`src/rtl/posit_pkg.sv`:
```
// Shared helpers for the posit pack scheduler.
//   posit_nar(n)   : NaR bit pattern for an n-bit posit (sign bit only), up to 64 bits
//   POSIT_ZERO     : all-zero posit pattern, up to 64 bits
//   tag_width(n)   : bits needed to name one of n requesters (at least 1)
package posit_pkg;

  localparam logic [63:0] POSIT_ZERO = 64'd0;

  function automatic logic [63:0] posit_nar(input int unsigned n);
    return 64'd1 << (n - 1);
  endfunction

  function automatic int unsigned tag_width(input int unsigned n);
    return (n <= 1) ? 1 : $clog2(n);
  endfunction

endpackage

```
`src/rtl/packer.sv`:
```
// Combinational posit packer (positive results only).
//   seed  : signed regime value k
//   exp   : exponent field
//   frac  : fraction bits after the hidden one, MSB-aligned
//   posit : packed posit; regime saturates to maxpos/minpos, low bits truncate
module packer #(
  parameter int unsigned N  = 32,
  parameter int unsigned ES = 3
) (
  input  logic [N-1:0]  seed,
  input  logic [ES-1:0] exp,
  input  logic [N-1:0]  frac,
  output logic [N-1:0]  posit
);

  localparam int unsigned W  = ES + N + 2;
  localparam int unsigned SW = $clog2(W + 1);

  logic                neg;
  logic [N-1:0]        amt;
  logic [SW-1:0]       shamt;
  logic signed [W-1:0] pat;
  logic signed [W-1:0] shifted;
  logic [N-2:0]        body;

  // The pattern starts as the two-bit regime for k=0 ("10") or k=-1 ("01");
  // an arithmetic shift extends the leading run by |k| (k>=0) or -k-1 (k<0).
  // Shifting by W or more floods the body with the run bit, which is saturation.
  always_comb begin
    neg     = seed[N-1];
    amt     = neg ? ~seed : seed;
    shamt   = (amt > N'(W)) ? SW'(W) : amt[SW-1:0];
    pat     = {~neg, neg, exp, frac};
    shifted = pat >>> shamt;
    body    = shifted[W-1 -: N-1];
    // A run of zeros that fills the body would read as zero; clamp to minpos.
    if (body == '0) begin
      body = (N-1)'(1);
    end
    posit = {1'b0, body};
  end

endmodule

```
`src/rtl/rr_arbiter.sv`:
```
// Round-robin arbiter. Owns the priority pointer.
//   clk, rst_n : clock, synchronous active-low reset (pointer -> 0)
//   req        : request vector
//   en         : grant allowed this cycle; a grant with en high is an accept
//   gnt        : one-hot grant, zero when en is low or no request is set
//   gnt_idx    : index of the highest-priority request (valid when any request is set)
module rr_arbiter
  import posit_pkg::*;
#(
  parameter int unsigned NREQ = 4,
  localparam int unsigned TW = tag_width(NREQ)
) (
  input  logic            clk,
  input  logic            rst_n,
  input  logic [NREQ-1:0] req,
  input  logic            en,
  output logic [NREQ-1:0] gnt,
  output logic [TW-1:0]   gnt_idx
);

  logic [TW-1:0] ptr_q, ptr_d;
  logic          found;

  // Scan from ptr upward, wrapping, and take the first set request.
  always_comb begin
    int unsigned cand;
    found   = 1'b0;
    gnt_idx = '0;
    gnt     = '0;
    cand    = 0;
    for (int unsigned off = 0; off < NREQ; off++) begin
      cand = (32'(ptr_q) + off) % NREQ;
      if (!found && req[cand]) begin
        found   = 1'b1;
        gnt_idx = TW'(cand);
      end
    end
    if (found && en) begin
      gnt[gnt_idx] = 1'b1;
    end
    ptr_d = ptr_q;
    if (found && en) begin
      ptr_d = TW'((32'(gnt_idx) + 1) % NREQ);
    end
  end

  always_ff @(posedge clk) begin
    if (!rst_n) begin
      ptr_q <= '0;
    end else begin
      ptr_q <= ptr_d;
    end
  end

endmodule

```
`src/rtl/posit_pack_sched.sv`:
```
// Shares one posit packer between NREQ result producers.
//   clk, rst_n          : clock, synchronous active-low reset
//   req_valid/req_ready : per-requester handshake; req_ready is the one-hot grant
//   req_seed/exp/frac   : packer operands, slice i per requester
//   req_zero/req_nar    : special results (NaR overrides zero)
//   out_valid/out_ready : result handshake
//   out_posit/out_tag   : packed posit and originating requester index
//   busy                : any pipeline stage holds data
module posit_pack_sched
  import posit_pkg::*;
#(
  parameter int unsigned N    = 32,
  parameter int unsigned ES   = 3,
  parameter int unsigned NREQ = 4,
  localparam int unsigned TW  = tag_width(NREQ)
) (
  input  logic               clk,
  input  logic               rst_n,
  input  logic [NREQ-1:0]    req_valid,
  output logic [NREQ-1:0]    req_ready,
  input  logic [NREQ*N-1:0]  req_seed,
  input  logic [NREQ*ES-1:0] req_exp,
  input  logic [NREQ*N-1:0]  req_frac,
  input  logic [NREQ-1:0]    req_zero,
  input  logic [NREQ-1:0]    req_nar,
  output logic               out_valid,
  input  logic               out_ready,
  output logic [N-1:0]       out_posit,
  output logic [TW-1:0]      out_tag,
  output logic               busy
);

  localparam logic [N-1:0] NarVal  = N'(posit_nar(N));
  localparam logic [N-1:0] ZeroVal = N'(POSIT_ZERO);

  logic          s1_ready, s2_ready, accept, advance;
  logic [TW-1:0] gnt_idx;

  logic          s1_valid_q;
  logic [N-1:0]  s1_seed_q, s1_frac_q;
  logic [ES-1:0] s1_exp_q;
  logic          s1_zero_q, s1_nar_q;
  logic [TW-1:0] s1_tag_q;

  logic          out_valid_q;
  logic [N-1:0]  out_posit_q, out_posit_d;
  logic [TW-1:0] out_tag_q;

  logic [N-1:0]  sel_seed, sel_frac, packed_posit;
  logic [ES-1:0] sel_exp;
  logic          sel_zero, sel_nar;

  assign s2_ready = !out_valid_q || out_ready;
  assign s1_ready = !s1_valid_q || s2_ready;
  assign accept   = |req_ready;
  assign advance  = s1_valid_q && s2_ready;

  rr_arbiter #(
    .NREQ(NREQ)
  ) u_arb (
    .clk    (clk),
    .rst_n  (rst_n),
    .req    (req_valid),
    .en     (s1_ready),
    .gnt    (req_ready),
    .gnt_idx(gnt_idx)
  );

  always_comb begin
    int unsigned sel;
    sel      = 32'(gnt_idx);
    sel_seed = req_seed[sel*N +: N];
    sel_exp  = req_exp[sel*ES +: ES];
    sel_frac = req_frac[sel*N +: N];
    sel_zero = req_zero[sel];
    sel_nar  = req_nar[sel];
  end

  packer #(
    .N (N),
    .ES(ES)
  ) u_packer (
    .seed (s1_seed_q),
    .exp  (s1_exp_q),
    .frac (s1_frac_q),
    .posit(packed_posit)
  );

  always_comb begin
    out_posit_d = packed_posit;
    if (s1_nar_q) begin
      out_posit_d = NarVal;
    end else if (s1_zero_q) begin
      out_posit_d = ZeroVal;
    end
  end

  // Stage 1: operand register.
  always_ff @(posedge clk) begin
    if (!rst_n) begin
      s1_valid_q <= 1'b0;
      s1_seed_q  <= '0;
      s1_exp_q   <= '0;
      s1_frac_q  <= '0;
      s1_zero_q  <= 1'b0;
      s1_nar_q   <= 1'b0;
      s1_tag_q   <= '0;
    end else if (accept) begin
      s1_valid_q <= 1'b1;
      s1_seed_q  <= sel_seed;
      s1_exp_q   <= sel_exp;
      s1_frac_q  <= sel_frac;
      s1_zero_q  <= sel_zero;
      s1_nar_q   <= sel_nar;
      s1_tag_q   <= gnt_idx;
    end else if (s2_ready) begin
      s1_valid_q <= 1'b0;
    end
  end

  // Stage 2: result register; refills in the same edge it drains.
  always_ff @(posedge clk) begin
    if (!rst_n) begin
      out_valid_q <= 1'b0;
      out_posit_q <= '0;
      out_tag_q   <= '0;
    end else if (advance) begin
      out_valid_q <= 1'b1;
      out_posit_q <= out_posit_d;
      out_tag_q   <= s1_tag_q;
    end else if (out_ready) begin
      out_valid_q <= 1'b0;
    end
  end

  assign out_valid = out_valid_q;
  assign out_posit = out_posit_q;
  assign out_tag   = out_tag_q;
  assign busy      = s1_valid_q || out_valid_q;

endmodule
```
`config.mk`:
```
export PLATFORM = ihp-sg13g2
export DESIGN_NAME = posit_pack_sched
export DESIGN_NICKNAME = d
export VERILOG_FILES = /design/src/rtl/posit_pkg.sv /design/src/rtl/packer.sv /design/src/rtl/rr_arbiter.sv /design/src/rtl/posit_pack_sched.sv
export SDC_FILE = /design/constraint.sdc
export NUM_CORES = 1
export LEC_CHECK = 0
export BUFFER_PORTS_ARGS = -buffer_cell sg13g2_buf_1
export CAP_MARGIN = 10
export CORE_MARGIN = 20
export CORE_UTILIZATION = 59
export DETAILED_ROUTE_END_ITERATION = 12
export PLACE_DENSITY_LB_ADDON = 0.2
export REMOVE_ABC_BUFFERS = 1
export SLEW_MARGIN = 20
export SYNTH_ARGS = -nofsm -noshare
export SYNTH_HDL_FRONTEND = slang
export SYNTH_SLANG_ARGS = --single-unit
```
`constraint.sdc`:
```
create_clock -name clk -period 7.05 [get_ports clk]
set_clock_uncertainty 0.05 [all_clocks]
set_input_delay 0.3525 -clock clk [delete_from_list [all_inputs] [get_ports clk]]
set_output_delay 0.3525 -clock clk [all_outputs]
set_load 0.05 [all_outputs]
```
`ihp-sg13g2_excerpts/config.mk`:
```
# From ihp-sg13g2/config.mk (excerpt)
# A value set with ?= is a default, which the design's own settings replace.
export DONT_USE_CELLS += \
sg13g2_lgcp_1 \
sg13g2_sighold \
sg13g2_slgcp_1 \
sg13g2_dfrbp_2
export MIN_ROUTING_LAYER    ?= Metal2
export MAX_ROUTING_LAYER    ?= Metal5
```
`ihp-sg13g2_excerpts/tech.lef`:
```
# From ihp-sg13g2/lef/sg13g2_tech.lef (excerpt)
LAYER Metal2
  TYPE ROUTING ;
  DIRECTION VERTICAL ;
  PITCH 0.48 ;
  WIDTH 0.20 ;
END Metal2
LAYER Metal3
  TYPE ROUTING ;
  DIRECTION HORIZONTAL ;
  PITCH 0.42 ;
  WIDTH 0.20 ;
END Metal3
LAYER Metal4
  TYPE ROUTING ;
  DIRECTION VERTICAL ;
  PITCH 0.48 ;
  WIDTH 0.20 ;
END Metal4
LAYER Metal5
  TYPE ROUTING ;
  DIRECTION HORIZONTAL ;
  PITCH 0.42 ;
  WIDTH 0.20 ;
END Metal5
# From ihp-sg13g2/lef/sg13g2_stdcell.lef (excerpt)
SITE CoreSite
  CLASS CORE ;
  SIZE 0.48 BY 3.78 ;
END CoreSite
```
`ihp-sg13g2_excerpts/setRC.tcl`:
```
# From ihp-sg13g2/setRC.tcl (excerpt)
# Resistance in kohm and capacitance in pF, per um of wire. Final timing uses extracted values instead.
set_layer_rc -layer Metal2 -resistance 2.53519E-03 -capacitance 1.69121E-04
set_layer_rc -layer Metal3 -resistance 1.54329E-03 -capacitance 1.82832E-04
set_layer_rc -layer Metal4 -resistance 6.31424E-04 -capacitance 1.66454E-04
set_layer_rc -layer Metal5 -resistance 6.84051E-04 -capacitance 8.57431E-05
set_wire_rc -signal -resistance 2.07259E-03 -capacitance 1.73072E-04
set_wire_rc -clock -resistance 2.48603E-03 -capacitance 1.44812E-04
```
`ihp-sg13g2_excerpts/cells.lib`:
```
/* An excerpt, not the whole library; the values are those that the flow read. Cells: for some kinds
   of gate, the type with the most instances after synthesis of run 1. It also covers part of the
   worst setup path after synthesis of run 1. Some of that path's arcs have their delay table, in
   full. Further tables are examples, with their first few index points only. Everything else is
   left out. */
/* ihp-sg13g2/lib/sg13g2_stdcell_typ_1p20V_25C.lib */
library (sg13g2_stdcell_typ_1p20V_25C) {
  delay_model : table_lookup;
  capacitive_load_unit (1,pf);
  leakage_power_unit : "1pW";
  time_unit : "1ns";
  voltage_unit : "1V";
  nom_temperature : 25;
  nom_voltage : 1.2;
  operating_conditions (sg13g2_stdcell_typ_1p20V_25C) {
    process : 1;
    temperature : 25;
    voltage : 1.2;
  }
  power_lut_template (POWER_7x7ds1) {
    variable_1 : input_transition_time;
    variable_2 : total_output_net_capacitance;
  }
  lu_table_template (TIMING_DELAY_7x7ds1) {
    variable_1 : input_net_transition;
    variable_2 : total_output_net_capacitance;
  }
  cell (sg13g2_a21oi_1) {
    area : 9.072;
    cell_leakage_power : 114.477;
    pin (Y) {
      direction : "output";
      function : "!((A1*A2)+B1)";
      internal_power () {
        related_pin : "B1";
        rise_power (POWER_7x7ds1) {
          index_1 ("0.0186, 0.0966, 0.174");
          index_2 ("0.001, 0.0234, 0.039");
          values ( \
            "0.00220478, 0.00264468, 0.0026041", \
            "0.00214634, 0.00240001, 0.00244723", \
            "0.00229774, 0.00232475, 0.00238325" \
          );
        }
      }
    }
    pin (A1) {
      direction : "input";
      capacitance : 0.00301392;
    }
    pin (A2) {
      direction : "input";
      capacitance : 0.00304949;
    }
    pin (B1) {
      direction : "input";
      capacitance : 0.00287829;
    }
  }
  cell (sg13g2_a21oi_2) {
    area : 14.5152;
    pin (Y) {
      direction : "output";
      function : "!((A1*A2)+B1)";
      timing () {
        related_pin : "A2";
        timing_sense : negative_unate;
        timing_type : combinational;
        cell_fall (TIMING_DELAY_7x7ds1) {
          index_1 ("0.0186, 0.0966, 0.174, 0.3294, 0.6408, 1.263, 2.5074");
          index_2 ("0.001, 0.0468, 0.078, 0.1296, 0.216, 0.36, 0.6");
          values ( \
            "0.0407251, 0.137925, 0.202065, 0.307787, 0.48467, 0.778815, 1.269", \
            "0.0687005, 0.175312, 0.239961, 0.345859, 0.522582, 0.817359, 1.30722", \
            "0.0866366, 0.20758, 0.274904, 0.381935, 0.558917, 0.853367, 1.34405", \
            "0.11129, 0.26087, 0.336004, 0.449969, 0.630277, 0.925324, 1.41572", \
            "0.144108, 0.344108, 0.436008, 0.566609, 0.763178, 1.06845, 1.56157", \
            "0.187736, 0.467709, 0.587161, 0.751876, 0.984449, 1.32542, 1.84446", \
            "0.247789, 0.635837, 0.80511, 1.02643, 1.32488, 1.7403, 2.3329" \
          );
        }
      }
    }
    pin (A1) {
      direction : "input";
      capacitance : 0.00581304;
    }
    pin (A2) {
      direction : "input";
      capacitance : 0.00608028;
    }
    pin (B1) {
      direction : "input";
      capacitance : 0.00564011;
    }
  }
  cell (sg13g2_and2_1) {
    area : 9.072;
    pin (X) {
      direction : "output";
      function : "(A*B)";
      timing () {
        related_pin : "A";
        timing_sense : positive_unate;
        timing_type : combinational;
        cell_rise (TIMING_DELAY_7x7ds1) {
          index_1 ("0.0186, 0.0966, 0.174, 0.3294, 0.6408, 1.263, 2.5074");
          index_2 ("0.001, 0.0234, 0.039, 0.0648, 0.108, 0.18, 0.3");
          values ( \
            "0.0662975, 0.135082, 0.178785, 0.250414, 0.370133, 0.569514, 0.901405", \
            "0.0984872, 0.168245, 0.211872, 0.283658, 0.403311, 0.603293, 0.934841", \
            "0.119611, 0.190195, 0.234048, 0.305842, 0.425474, 0.624939, 0.957404", \
            "0.149466, 0.222967, 0.266575, 0.337999, 0.457728, 0.657588, 0.989787", \
            "0.189275, 0.270038, 0.31354, 0.384691, 0.503639, 0.703789, 1.03538", \
            "0.24278, 0.336912, 0.380839, 0.4522, 0.570777, 0.769751, 1.10164", \
            "0.314294, 0.430414, 0.478318, 0.550556, 0.670703, 0.870141, 1.2022" \
          );
        }
      }
    }
    pin (A) {
      direction : "input";
      capacitance : 0.00254256;
    }
    pin (B) {
      direction : "input";
      capacitance : 0.00253612;
    }
  }
  cell (sg13g2_nand2_1) {
    area : 7.2576;
    cell_leakage_power : 81.2456;
    pin (Y) {
      direction : "output";
      function : "!(A*B)";
    }
    pin (A) {
      direction : "input";
      capacitance : 0.00288593;
    }
    pin (B) {
      direction : "input";
      capacitance : 0.00297812;
    }
  }
  cell (sg13g2_nor2_1) {
    area : 7.2576;
    cell_leakage_power : 82.9235;
    pin (Y) {
      direction : "output";
      function : "!(A+B)";
      internal_power () {
        related_pin : "B";
        rise_power (POWER_7x7ds1) {
          index_1 ("0.0186, 0.0966, 0.174");
          index_2 ("0.001, 0.0234");
          values ( \
            "0.00214703, 0.00254861", \
            "0.00206685, 0.00230515", \
            "0.00221496, 0.00228389" \
          );
        }
      }
    }
    pin (A) {
      direction : "input";
      capacitance : 0.00304068;
    }
    pin (B) {
      direction : "input";
      capacitance : 0.00291906;
    }
  }
  cell (sg13g2_or3_1) {
    area : 12.7008;
    pin (X) {
      direction : "output";
      function : "(A+B+C)";
      timing () {
        related_pin : "A";
        timing_sense : positive_unate;
        timing_type : combinational;
        cell_fall (TIMING_DELAY_7x7ds1) {
          index_1 ("0.0186, 0.0966, 0.174, 0.3294, 0.6408, 1.263, 2.5074");
          index_2 ("0.001, 0.0234, 0.039, 0.0648, 0.108, 0.18, 0.3");
          values ( \
            "0.132965, 0.207909, 0.245782, 0.305111, 0.401713, 0.561634, 0.828192", \
            "0.159973, 0.235072, 0.273302, 0.332383, 0.429097, 0.589222, 0.855583", \
            "0.178827, 0.255109, 0.293378, 0.352727, 0.449475, 0.60967, 0.876495", \
            "0.206622, 0.286128, 0.324857, 0.384753, 0.481679, 0.642128, 0.908467", \
            "0.24427, 0.330144, 0.37013, 0.430836, 0.528326, 0.689079, 0.955634", \
            "0.289258, 0.387902, 0.430569, 0.492616, 0.591322, 0.751431, 1.01868", \
            "0.342983, 0.462711, 0.511699, 0.57969, 0.682165, 0.843963, 1.11106" \
          );
        }
      }
    }
    pin (A) {
      direction : "input";
      capacitance : 0.00259423;
    }
    pin (B) {
      direction : "input";
      capacitance : 0.00252763;
    }
    pin (C) {
      direction : "input";
      capacitance : 0.00240308;
    }
  }
}
```
* Cells and area after synthesis of run 1, for the excerpt's cell types
Cells by type:
- nor2_1 | number 156, total area 1132.2 um^2
- nand2_1 | number 131, total area 950.7 um^2
- a21oi_1 | number 129, total area 1170.3 um^2
- and2_1 | number 24, total area 217.7 um^2
- or3_1 | number 11, total area 139.7 um^2
- a21oi_2 | number 3, total area 43.5 um^2
- types not in the excerpt (32) | number 735, total area 13366.1 um^2
- all cells | number 1189, total area 17020.3 um^2

* Worst setup path after synthesis of run 1, arc by arc
OpenSTA, ideal clock, no wires.
Start of the path: path type flip-flop to flip-flop, clock arrival at the launching flip-flop 0.0000 ns
Arcs:
- dfrbpq_1 | timing arc CLK -> Q, transitions rise -> rise, slew at the input 0.0000 ns, load capacitance 0.0173 pF, arc delay 0.1948 ns, output arrival 0.1948 ns
- buf_16 | timing arc A -> X, transitions rise -> rise, slew at the input 0.0798 ns, load capacitance 0.0493 pF, arc delay 0.0952 ns, output arrival 0.2900 ns
- nand4_1 | timing arc D -> Y, transitions rise -> fall, slew at the input 0.0288 ns, load capacitance 0.0025 pF, arc delay 0.0982 ns, output arrival 0.3883 ns
- or3_1 | timing arc B -> X, transitions fall -> fall, slew at the input 0.0720 ns, load capacitance 0.0031 pF, arc delay 0.1545 ns, output arrival 0.5428 ns
- a22oi_1 | timing arc A1 -> Y, transitions fall -> rise, slew at the input 0.0349 ns, load capacitance 0.0087 pF, arc delay 0.1055 ns, output arrival 0.6483 ns
- buf_8 | timing arc A -> X, transitions rise -> rise, slew at the input 0.1155 ns, load capacitance 0.0357 pF, arc delay 0.1136 ns, output arrival 0.7619 ns
- and2_1 | timing arc A -> X, transitions rise -> rise, slew at the input 0.0353 ns, load capacitance 0.0087 pF, arc delay 0.0969 ns, output arrival 0.8588 ns
- buf_8 | timing arc A -> X, transitions rise -> rise, slew at the input 0.0506 ns, load capacitance 0.0327 pF, arc delay 0.0838 ns, output arrival 0.9427 ns
- a21oi_2 | timing arc A2 -> Y, transitions rise -> fall, slew at the input 0.0310 ns, load capacitance 0.0269 pF, arc delay 0.1010 ns, output arrival 1.0437 ns
- or3_1 | timing arc A -> X, transitions fall -> fall, slew at the input 0.1005 ns, load capacitance 0.0026 pF, arc delay 0.1662 ns, output arrival 1.2099 ns
- or4_1 | timing arc A -> X, transitions fall -> fall, slew at the input 0.0332 ns, load capacitance 0.0055 pF, arc delay 0.2088 ns, output arrival 1.4187 ns
- or4_1 | timing arc A -> X, transitions fall -> fall, slew at the input 0.0502 ns, load capacitance 0.0023 pF, arc delay 0.2019 ns, output arrival 1.6206 ns
- or4_1 | timing arc D -> X, transitions fall -> fall, slew at the input 0.0398 ns, load capacitance 0.0026 pF, arc delay 0.1539 ns, output arrival 1.7745 ns
- or4_1 | timing arc A -> X, transitions fall -> fall, slew at the input 0.0410 ns, load capacitance 0.0033 pF, arc delay 0.2027 ns, output arrival 1.9772 ns
- o21ai_1 | timing arc A1 -> Y, transitions fall -> rise, slew at the input 0.0431 ns, load capacitance 0.0014 pF, arc delay 0.0787 ns, output arrival 2.0558 ns
End of the path: data arrival time 2.0558 ns, data required time 6.8735 ns, path slack 4.8177 ns

==> metrics, run 1 <==
H-Tree Depth=4; clk sinks=103; Slew @ Worst Pin=0.665 ns; crit end category=flip-flop; fin. max-slew vios=0; Hold-fix buffers, CTS=0; R2R depth=16; Syn Area/Cell=14.3 um2; largest area contributor in the netlist=dfrbpq_1; GR Util All Layers=14.2%; outcome=finished, violations left; Synth Warn #=1; fin crit share=between 50 and 60%; launch point of the worst reg-to-reg path=s1_seed_q[31]; Final nets=roughly 1900; Port Buffer Count=298; Synth Flop Type=dfrbpq_1; top-area cell type share of the netlist area=29.6%; VDD IR max=4.72 mV; sequential-to-total area share from yosys stat=29.6%; io pins=323; clk root buf=buf_8; most common cell in the synthesized netlist=nor2_1; first-pass detailed-route iteration total=5; WS Path Type=flip-flop to flip-flop; DR DRC count=0; die area=44000 um2; Leakage=580 nW; TritonCTS Buffers=17; CP required=7.18 ns; WL per Instance=29.2 um; CTS tree=done; crit-path max FO=8; first-pass GRT wire length=approximately 73000 um; ANT cells=0; f_max=~270 MHz; initial antenna violation count=0; Fin. Hold Viols=0; Max Cap Viol=0; CTS clock-pin slew for the worst setup and hold paths=0.03 ns; Antenna Nets Post-Route=0; CTS Buffer Depth=2; WP data arrival=~3.9 ns; gr ovfl total=0; Worst Hold Class=flip-flop to flip-flop; reg-to-reg endpoint=out_posit[0]; share of layout cells above drive strength 1=2.02%; routability cong.=0.714; Worst Hold Launch=out_posit[22]; Metal4 WL=3600 um; Clk Latency, worst-skew pair=0.30 ns; final setup margin=approximately 3.3 ns; most frequent cells after synthesis=nor2_1, nand2_1, a21oi_1; number of global-route vias before repair=10300; routed vias=10600; post-synthesis cell count=1189; Area Overhead vs Synth=21.0%; die width=210 um; Setup-failing EPs final=0; CTS resizes=0; die height=210 um; unrepaired setup endpoints after global routing=no; Starting Density=60.4%; utilization after layout=around three quarters; Final HPWL DP=40300 um; Metal2 WL=23300 um; relative slew slack=roughly 73%; DRT iter0 DRCs=801; Area contributors post-synth=dfrbpq_1, mux4_1, a21oi_1; startpoint types=flip-flop; Well-Tap Cells=0; overall power=2.21 mW; worst slack at placement=3.43 ns; worst hold slack=0.244 ns; max-fanout violation count=1; Cell Area, Synth=17000 um2; Core Area=28200 um2; Hold Path Stages=2; row count=44; Post-CTS Setup Inserts=0; Post-Route WL=47800 um; Metal3 WL post-DR=20700 um; Vias/cell=6.50; minimum clock period=3.72 ns; R2R Setup Slk=roughly 3.3 ns; Cell Pwr Density=107 nW/um2; violated checks=fanout limit; multi-input logic area=between 10000 and 15000 um2; post-synthesis cell type count=38; end point of the worst hold path=out_posit[22]; largest net degree at the start of global routing=17; Layout fillers=around 1400; total negative slack=0 ns; FF/Latch Area=5050 um2; synthesized flop and latch total=~100
## report_power, final
part | internal (mW) | switching, mW
combinational | 0.322 | 0.431
clock | 0.344 | 0.180
sequential | 0.890 | 0.0397
total | 1.56 | 0.651
## worst max-delay path by stage
stage                        startpoint       endpoint  slack [ns]  depth (start not counted)
after global routing      s1_seed_q[31]  out_posit[18]        3.15                         15
after floorplan            req_valid[0]   req_ready[2]        1.00                          3
final                     s1_seed_q[31]   out_posit[0]        3.33                         16
after detailed placement  s1_seed_q[31]   out_posit[0]        3.43                         19
after global placement    s1_seed_q[31]   out_posit[0]        3.50                         19
after CTS                 s1_seed_q[31]   out_posit[0]        3.40                         19
## cell type report
class / count / area share (%)
multi-input cells: 922 / 51.4
flip-flops and latches: 103 / 24.5
repair buffers: 440 / 15.5
clock buffers: 17 / 3.64
tie cells: 103 / 3.63
inverters: 41 / 1.08
clock inverters: 9 / 0.238
## per-layer routing
metal   up-vias  global-route usage [%]  part of all wire (%)
Metal2     4728                    36.6                    49
Metal3      608                    21.4                    43
Metal1     5264                       -                     -
Metal5        -                       0                  0.52
Metal4       31                   0.681                   7.5
## per-stage QoR
stage | std cells | instance area [um2]
finish | 1635 | 20600
CTS | 1635 | 20600
global route | 1635 | 20600
floorplan | 1169 | 16600
detailed placement | 1609 | 19800
global placement | 1609 | 19800
## flip-flops by register name, indices dropped and copies added, names as in the netlist
register,count
out_posit,32
out_tag,2
out_valid,1
s1_exp_q,3
s1_frac_q,26
s1_nar_q,1
s1_seed_q,32
s1_tag_q,2
s1_valid_q,1
s1_zero_q,1
u_arb.ptr_q,2
## cells by family after synthesis
group	after synthesis	synth area share, %
buf+inv	163	8.10
xor+xnor	3	0.256
mux	77	15.8
simple gates	490	24.9
compound gates	352	21.3
flops	103	29.6
other cells	1	0.0426
## layout by cell type, fill, tap and decap left out, types with 16 or more instances in the layout
cell | synthesis | routed
a21oi_1 | 129 | 129
nor2_1 | 156 | 156
nand3_1 | 30 | 30
nand4_1 | 17 | 17
o21ai_1 | 92 | 92
a221oi_1 | 35 | 35
buf_16 | 2 | 16
nand2_1 | 131 | 131
a21o_1 | 29 | 29
a22oi_1 | 64 | 64
nor3_1 | 26 | 26
inv_1 | 41 | 50
dfrbpq_1 | 103 | 103
mux4_1 | 65 | 65
buf_1 | 77 | 440
and2_1 | 24 | 24
tiehi | 1 | 103
## worst max-delay path, stage by stage (launching register included)
cell and delay, ns:
dfrbpq_1 0.23, buf_1 0.19, buf_1 0.24, buf_1 0.21, buf_1 0.19, xor2_1 0.41, nor2_2 0.13, nor4_1 0.53
nand2_1 0.34, buf_1 0.19, a22oi_1 0.23, a21oi_1 0.16, o21ai_1 0.17, nor3_1 0.08, nand4_1 0.06, a21o_1 0.12
o21ai_1 0.06
Power figures use the tool's default switching activity.
==> run 2: changes to the inputs <==
Settings changed: ABC_AREA set to 1, CORE_UTILIZATION 59 to 48.
Clock period 7.05 ns to 3.4 ns, I/O delays scaled along.
==> run 2 against run 1 <==
  * The flow still finishes with violations (fanout limit)
  * Total power rose to 3.0 times the previous value
  * Global-route usage fell by 2.8 points
  * Critical path type unchanged
  * Maximum frequency rose by 25%
  * Largest power group is now combinational logic
  * Via count fell by 14%
  * Synthesized area fell by 14%
==> metrics, run 2 <==
io pins=323 (unchanged); Leakage=767 nW (+32%); WL per Instance=24.2 um (-17%); most frequent cells in the layout=buf_1, nand2_1, nand3_1; Well-Tap Cells=0 (unchanged); Design Area, Final=18500 um2 (-10%); die width=214 um (+2.1%); Vias/cell=5.62 (-14%); crit end category=flip-flop; Worst Hold Class=input port to flip-flop; ANT cells=0 (unchanged); first-pass GRT wire length=60600 um (-16%); total negative slack=0 ns (unchanged); outcome=finished, violations left; Port Buffer Count=298 (unchanged); Clk Latency, worst-skew pair=0.32 ns (+0.02 ns); commonest non-fill, non-tap cell in the layout=buf_1; CTS tree=done; gr ovfl total=0 (unchanged); Final nets=1902 (-0.47%); crit-path max FO=8 (unchanged); Fin. Hold Viols=0 (unchanged); row count=45 (+2.3%); clk sinks=103 (unchanged); GR Util All Layers=11.4% (-2.8 points); Area Overhead vs Synth=27.0%; f_max=335 MHz (+25%); minimum clock period=2.99 ns (-0.736 ns); most frequent cells after synthesis=nand2_1, nand3_1, a21oi_1; largest net degree at the start of global routing=17 (unchanged); R2R Setup Slk=0.41 ns (-2.91 ns); first-pass detailed-route iteration total=5 (unchanged); Setup-failing EPs final=0 (unchanged); largest family of logic cells by synthesized area=simple AND/OR/NAND/NOR gates; initial antenna violation count=0 (unchanged); routed vias=9142 (-14%); Critical Path End=out_posit[0]; top-area cell type share of the netlist area=34.6% (+4.9 points); share of layout cells above drive strength 1=4.43% (+2.4 points); die height=214 um (+2.1%); Cell Pwr Density=354 nW/um2 (+230%); Cell Area, Synth=14600 um2 (-14%); H-Tree Depth=4 (unchanged); reg-to-reg endpoint=out_posit[0]; fin. max-slew vios=0 (unchanged); startpoint types=flip-flop; Starting Density=49.4% (-11 points); WS Path Type=flip-flop to flip-flop; post-synthesis mux area share=0% (-16 points); post-synthesis cell count=1143 (-3.9%); CP required=3.55 ns (-3.63 ns); Antenna Nets Post-Route=0 (unchanged); worst hold slack=0.0246 ns (-0.220 ns); relative slew slack=76.9% (+3.4 points); CTS clock-pin slew for the worst setup and hold paths=0.03 ns (about the same); Synth Flop Type=dfrbpq_1; R2R depth=24 (+8); sequential-to-total area share from yosys stat=34.6% (+4.9 points); DP Area=17700 um2 (-11%); Max Cap Viol=0 (unchanged); synthesized flop and latch total=103 (unchanged); Slew @ Worst Pin=0.580 ns (-0.0852 ns); WP data arrival=3.13 ns (-0.73 ns); CTS Buffer Depth=2 (unchanged); post-synthesis cell type count=31 (-18%); VDD IR max=6.86 mV (+45%); violated checks=fanout limit; Final HPWL DP=33900 um (-16%); unrepaired setup endpoints after global routing=no; number of global-route vias before repair=9551 (-6.9%); simple-gate share of the synthesized area=32.1% (+7.2 points); Post-CTS Setup Inserts=0 (unchanged); Compound-Gate Fraction of Synth Area=24.2% (+3.0 points); largest area contributor in the netlist=dfrbpq_1; Core Area=29600 um2 (+4.9%); area share of xor/xnor cells in the synthesized design=0.696% (+0.44 points); clk root buf=buf_8; Area contributors post-synth=dfrbpq_1, nand3_1, nand2_1; DRT iter0 DRCs=422 (-47%); TritonCTS Buffers=17 (unchanged); Syn Area/Cell=12.8 um2 (-11%); fin crit share=87.8% (+35 points); routability cong.=0.650 (-8.9%); Post-Route WL=39400 um (-17%); die area=45900 um2 (+4.3%); Synth Warn #=1 (unchanged); launch point of the worst reg-to-reg path=s1_seed_q[31]; max-fanout violation count=1 (unchanged); DR DRC count=0 (unchanged); Critical Path Source=s1_seed_q[31]
run 2: changes by cell type after synthesis, sizes merged, moves of 39 or more:
cell / before / now
mux4: 65 / 0
a22oi: 64 / 25
nor2: 160 / 63
nand2: 132 / 210
nand3: 30 / 184
nor2b: 18 / 58
run 2: worst min path at each step:
stage / slack, ns / to / depth (start not counted) / start
after global placement: 0.23 / out_posit[31] / 2 / out_posit[31]
after CTS: 0.01 / s1_frac_q[15] / 3 / req_frac[111]
after detailed placement: 0.23 / out_tag[0] / 2 / out_tag[0]
final: 0.02 / out_valid / 4 / out_ready
after floorplan: 0.21 / out_posit[31] / 2 / rst_n
after global routing: 0.003 / s1_frac_q[17] / 3 / req_frac[81]
run 2: kinds of logic after synthesis:
family,count (synthesis)
other cells,1
flops,103
xor+xnor,7
buf+inv,143
simple gates,552
compound gates,337
run 2: cell type report:
| cell class | count | area (um2) |
|---|---|---|
| Inverter | 49 | 299 |
| Fill cell | 1680 | 11000 |
| Sequential cell | 103 | 5050 |
| Clock inverter | 9 | 49.0 |
| Tie cell | 103 | 748 |
| Multi-Input combinational cell | 896 | 8320 |
| Clock buffer | 17 | 749 |
| Timing Repair Buffer | 449 | 3330 |
run 2: critical path, stage by stage (launching register included):
cell and delay (ns):
dfrbpq_1 0.29, buf_1 0.24, xor2_1 0.16, nor2_1 0.11
nand2_2 0.06, nand2_2 0.04, nand2_2 0.04, nor2_2 0.15
buf_1 0.18, buf_1 0.18, buf_1 0.18, buf_1 0.19
nand3_1 0.14, nand3_1 0.09, nand3_1 0.12, nand3_1 0.08
nand3_1 0.11, a21oi_1 0.12, nor2_1 0.06, nand2_1 0.07
nor2_2 0.05, nand2_2 0.03, nand2_2 0.04, nand2_2 0.04
a21oi_2 0.05
run 2: metrics by stage:
step / setup WS, ns / std cells / total power, mW / utilization (%)
after floorplan: 0.271 / 1151 / 4.38 / -
after global placement: 0.503 / 1597 / 5.44 / 59.8
after detailed placement: 0.428 / 1597 / 5.49 / 59.8
after CTS: 0.433 / 1623 / 6.58 / 62.5
after global routing: 0.161 / 1626 / 7.05 / 62.7
final: 0.415 / 1626 / 6.56 / 62.7
run 2: power by group:
part / internal, mW / switching [mW]
clock network: 0.714 / 0.362
registers: 2.20 / 0.177
logic: 1.15 / 1.95
run 2: timing repair:
action,in CTS,in global routing
endpoints found under the hold margin,0,2
hold buffers,0,3
resized for setup,0,0
run 2: layer usage:
metal,vias up,global-route usage (%),routed length [um]
Metal3,134,19.3,18600
Metal4,0,0,828
Metal2,4070,27.2,20000
Metal5,-,0,0
Metal1,4938,-,-
==> run 3: changes to the inputs <==
Settings changed: CORE_UTILIZATION 48 to 53.
Clock period 3.4 ns to 2.9 ns, I/O delays scaled along.
==> run 3 against run 2 <==
  * The flow still finishes with violations (fanout limit)
  * Maximum frequency grew 11%
  * Critical path depth is the same
  * Non-clock buffer count grew 19
  * Critical endpoint unchanged
  * Largest cell class unchanged
==> metrics, run 3 (synthesized netlist as in run 2, its figures left out) <==
die width=206 um (-3.9%); relative slew slack=83.9% (+7.1 points); FF/Latch Area=5050 um2 (unchanged); max-fanout violation count=1 (unchanged); largest net degree at the start of global routing=17 (unchanged); clk root buf=buf_8; startpoint types=flip-flop; Slew @ Worst Pin=0.403 ns (-0.177 ns); worst hold slack=0.0182 ns (-0.00638 ns); outcome=finished, violations left; first-pass GRT wire length=60700 um (+0.13%); first-pass detailed-route iteration total=4 (-1); violated checks=fanout limit; Crit path top cell by count=nand2_2; crit end category=flip-flop; gr ovfl total=0 (unchanged); Metal3 WL post-DR=18600 um (about the same); Well-Tap Cells=0 (unchanged); die area=42400 um2 (-7.7%); WP buf/inv=5 (unchanged); DRT iter0 DRCs=484 (+15%); die height=206 um (-3.9%); routability cong.=0.650 (unchanged); TritonCTS Buffers=17 (unchanged); Clk Latency, worst-skew pair=0.30 ns (-0.02 ns); H-Tree Depth=4 (unchanged); most frequent cells in the layout=buf_1, nand2_1, nand3_1; worst-path cell chain=buf_4 -> xor2_1 -> nor2_1 -> nand2_2 -> nand2_2 -> nand2_2 -> nor2_2 -> buf_1 -> nand2_2 -> inv_1 -> buf_1 -> buf_1 -> nand3_1 -> nand2_1 -> nor2b_1 -> nor2_2 -> nand2_1 -> nor2_1 -> nand2_2 -> nor2_2 -> nand2_2 -> nand2_2 -> nand2_2 -> a21oi_2; Max Cap Viol=0 (unchanged); row count=43 (-4.4%); CP required=3.03 ns (-0.52 ns); WS Path Type=flip-flop to flip-flop; initial antenna violation count=0 (unchanged); WL per Instance=24.4 um (+0.51%); Metal4 WL=1400 um (+69%); Layout fillers=1462 (-13%); Port Buffer Count=298 (unchanged); clk sinks=103 (unchanged); CTS tree=done; Post-Route WL=40100 um (+1.7%); Leakage=589 nW (-23%); number of global-route vias before repair=9563 (+0.13%); GR Util All Layers=12.4% (+0.95 points); Cell Pwr Density=412 nW/um2 (+16%); max incr delay on CP=0.29 ns (about the same); ANT cells=0 (unchanged); Worst Hold Class=input port to flip-flop; WP data arrival=2.82 ns (-0.31 ns); CTS Buffer Depth=2 (unchanged); io pins=323 (unchanged); Metal2 WL=20100 um (+0.46%); Area Overhead vs Synth=28.8%; Final HPWL DP=33600 um (-0.84%); VDD IR max=7.78 mV (+13%); Starting Density=54.2% (+4.8 points); Setup-failing EPs final=0 (unchanged); CP top delay family=simple AND/OR/NAND/NOR gates; commonest non-fill, non-tap cell in the layout=buf_1; minimum clock period=2.70 ns (-0.290 ns); DR DRC count=0 (unchanged); fin. max-slew vios=0 (unchanged); f_max=371 MHz (+11%); Final nets=1921 (+1.0%); fin crit share=93.0% (+5.2 points); Vias/cell=5.71 (+1.6%); CTS clock-pin slew for the worst setup and hold paths=0.03 ns (about the same); Antenna Nets Post-Route=0 (unchanged); crit-path max FO=8 (unchanged); multi-input logic area=8320 um2 (+0.11%); Fin. Hold Viols=0 (unchanged); Slowest cell on crit path=dfrbpq_1; routed vias=9398 (+2.8%); Core Area=26900 um2 (-8.9%); share of layout cells above drive strength 1=5.17% (+0.74 points); total negative slack=0 ns (unchanged)
-- run 3: changes by cell type in the layout (fill, tap and decap cells not counted), sizes merged --
cell and delta:
dlygate4sd3 +10, buf +9
-- run 3: final timing paths --
path | startpoint | to | slack (ns) | depth (start not counted)
worst max-delay path | s1_seed_q[31] | out_posit[0] | 0.20 | 24
worst min-delay path | req_frac[38] | s1_frac_q[6] | 0.02 | 3
worst max register to register | s1_seed_q[31] | out_posit[0] | 0.20 | 24
worst min register to register | out_tag[0] | out_tag[0] | 0.24 | 2
-- run 3: power by group --
part	internal, mW	switching (mW)	total [mW]
clock network	0.835	0.413	1.25
logic	1.37	2.34	3.71
registers	2.58	0.205	2.79
total	4.79	2.96	7.74
-- run 3: layout make-up --
cell class | count | area share, %
clock buffer | 17 | 3.99
clock inverter | 9 | 0.261
inverter | 49 | 1.59
multi-input combinational | 896 | 44.3
sequential | 103 | 26.9
tie | 103 | 3.98
timing repair buffer | 468 | 19.0
-- run 3: per-layer routing --
| layer | GRT usage [%] | part of all wire (%) |
|---|---|---|
| Metal2 | 30.2 | 50 |
| Metal3 | 20.3 | 46 |
| Metal4 | 0.138 | 3.5 |
| Metal5 | 0 | 0.022 |
-- run 3: timing repair --
action	4_1_cts	5_1_grt
setup endpoints to repair	0	2
endpoints found under the hold margin	11	1
setup buffers	0	5
hold buffers	12	1
resized for setup	0	8
-- run 3: per-stage QoR --
stage | instances | total power, mW | setup WS [ns] | utilization [%] | instance area [um2]
2_1_floorplan | 1151 | 5.13 | -0.229 | - | 14400
3_3_place_gp | 1601 | 6.33 | 0.255 | 65.8 | 17700
3_5_place_dp | 1601 | 6.42 | 0.150 | 65.8 | 17700
4_1_cts | 1639 | 7.72 | 0.143 | 69.5 | 18700
5_1_grt | 1645 | 8.29 | -0.0108 | 69.8 | 18800
6_report | 1645 | 7.74 | 0.204 | 69.8 | 18800
-- run 3: tightest hold or removal path, cell delays in order --
cell and delay [ns]:
buf_1 0.05, a21oi_1 0.07, a21oi_1 0.06
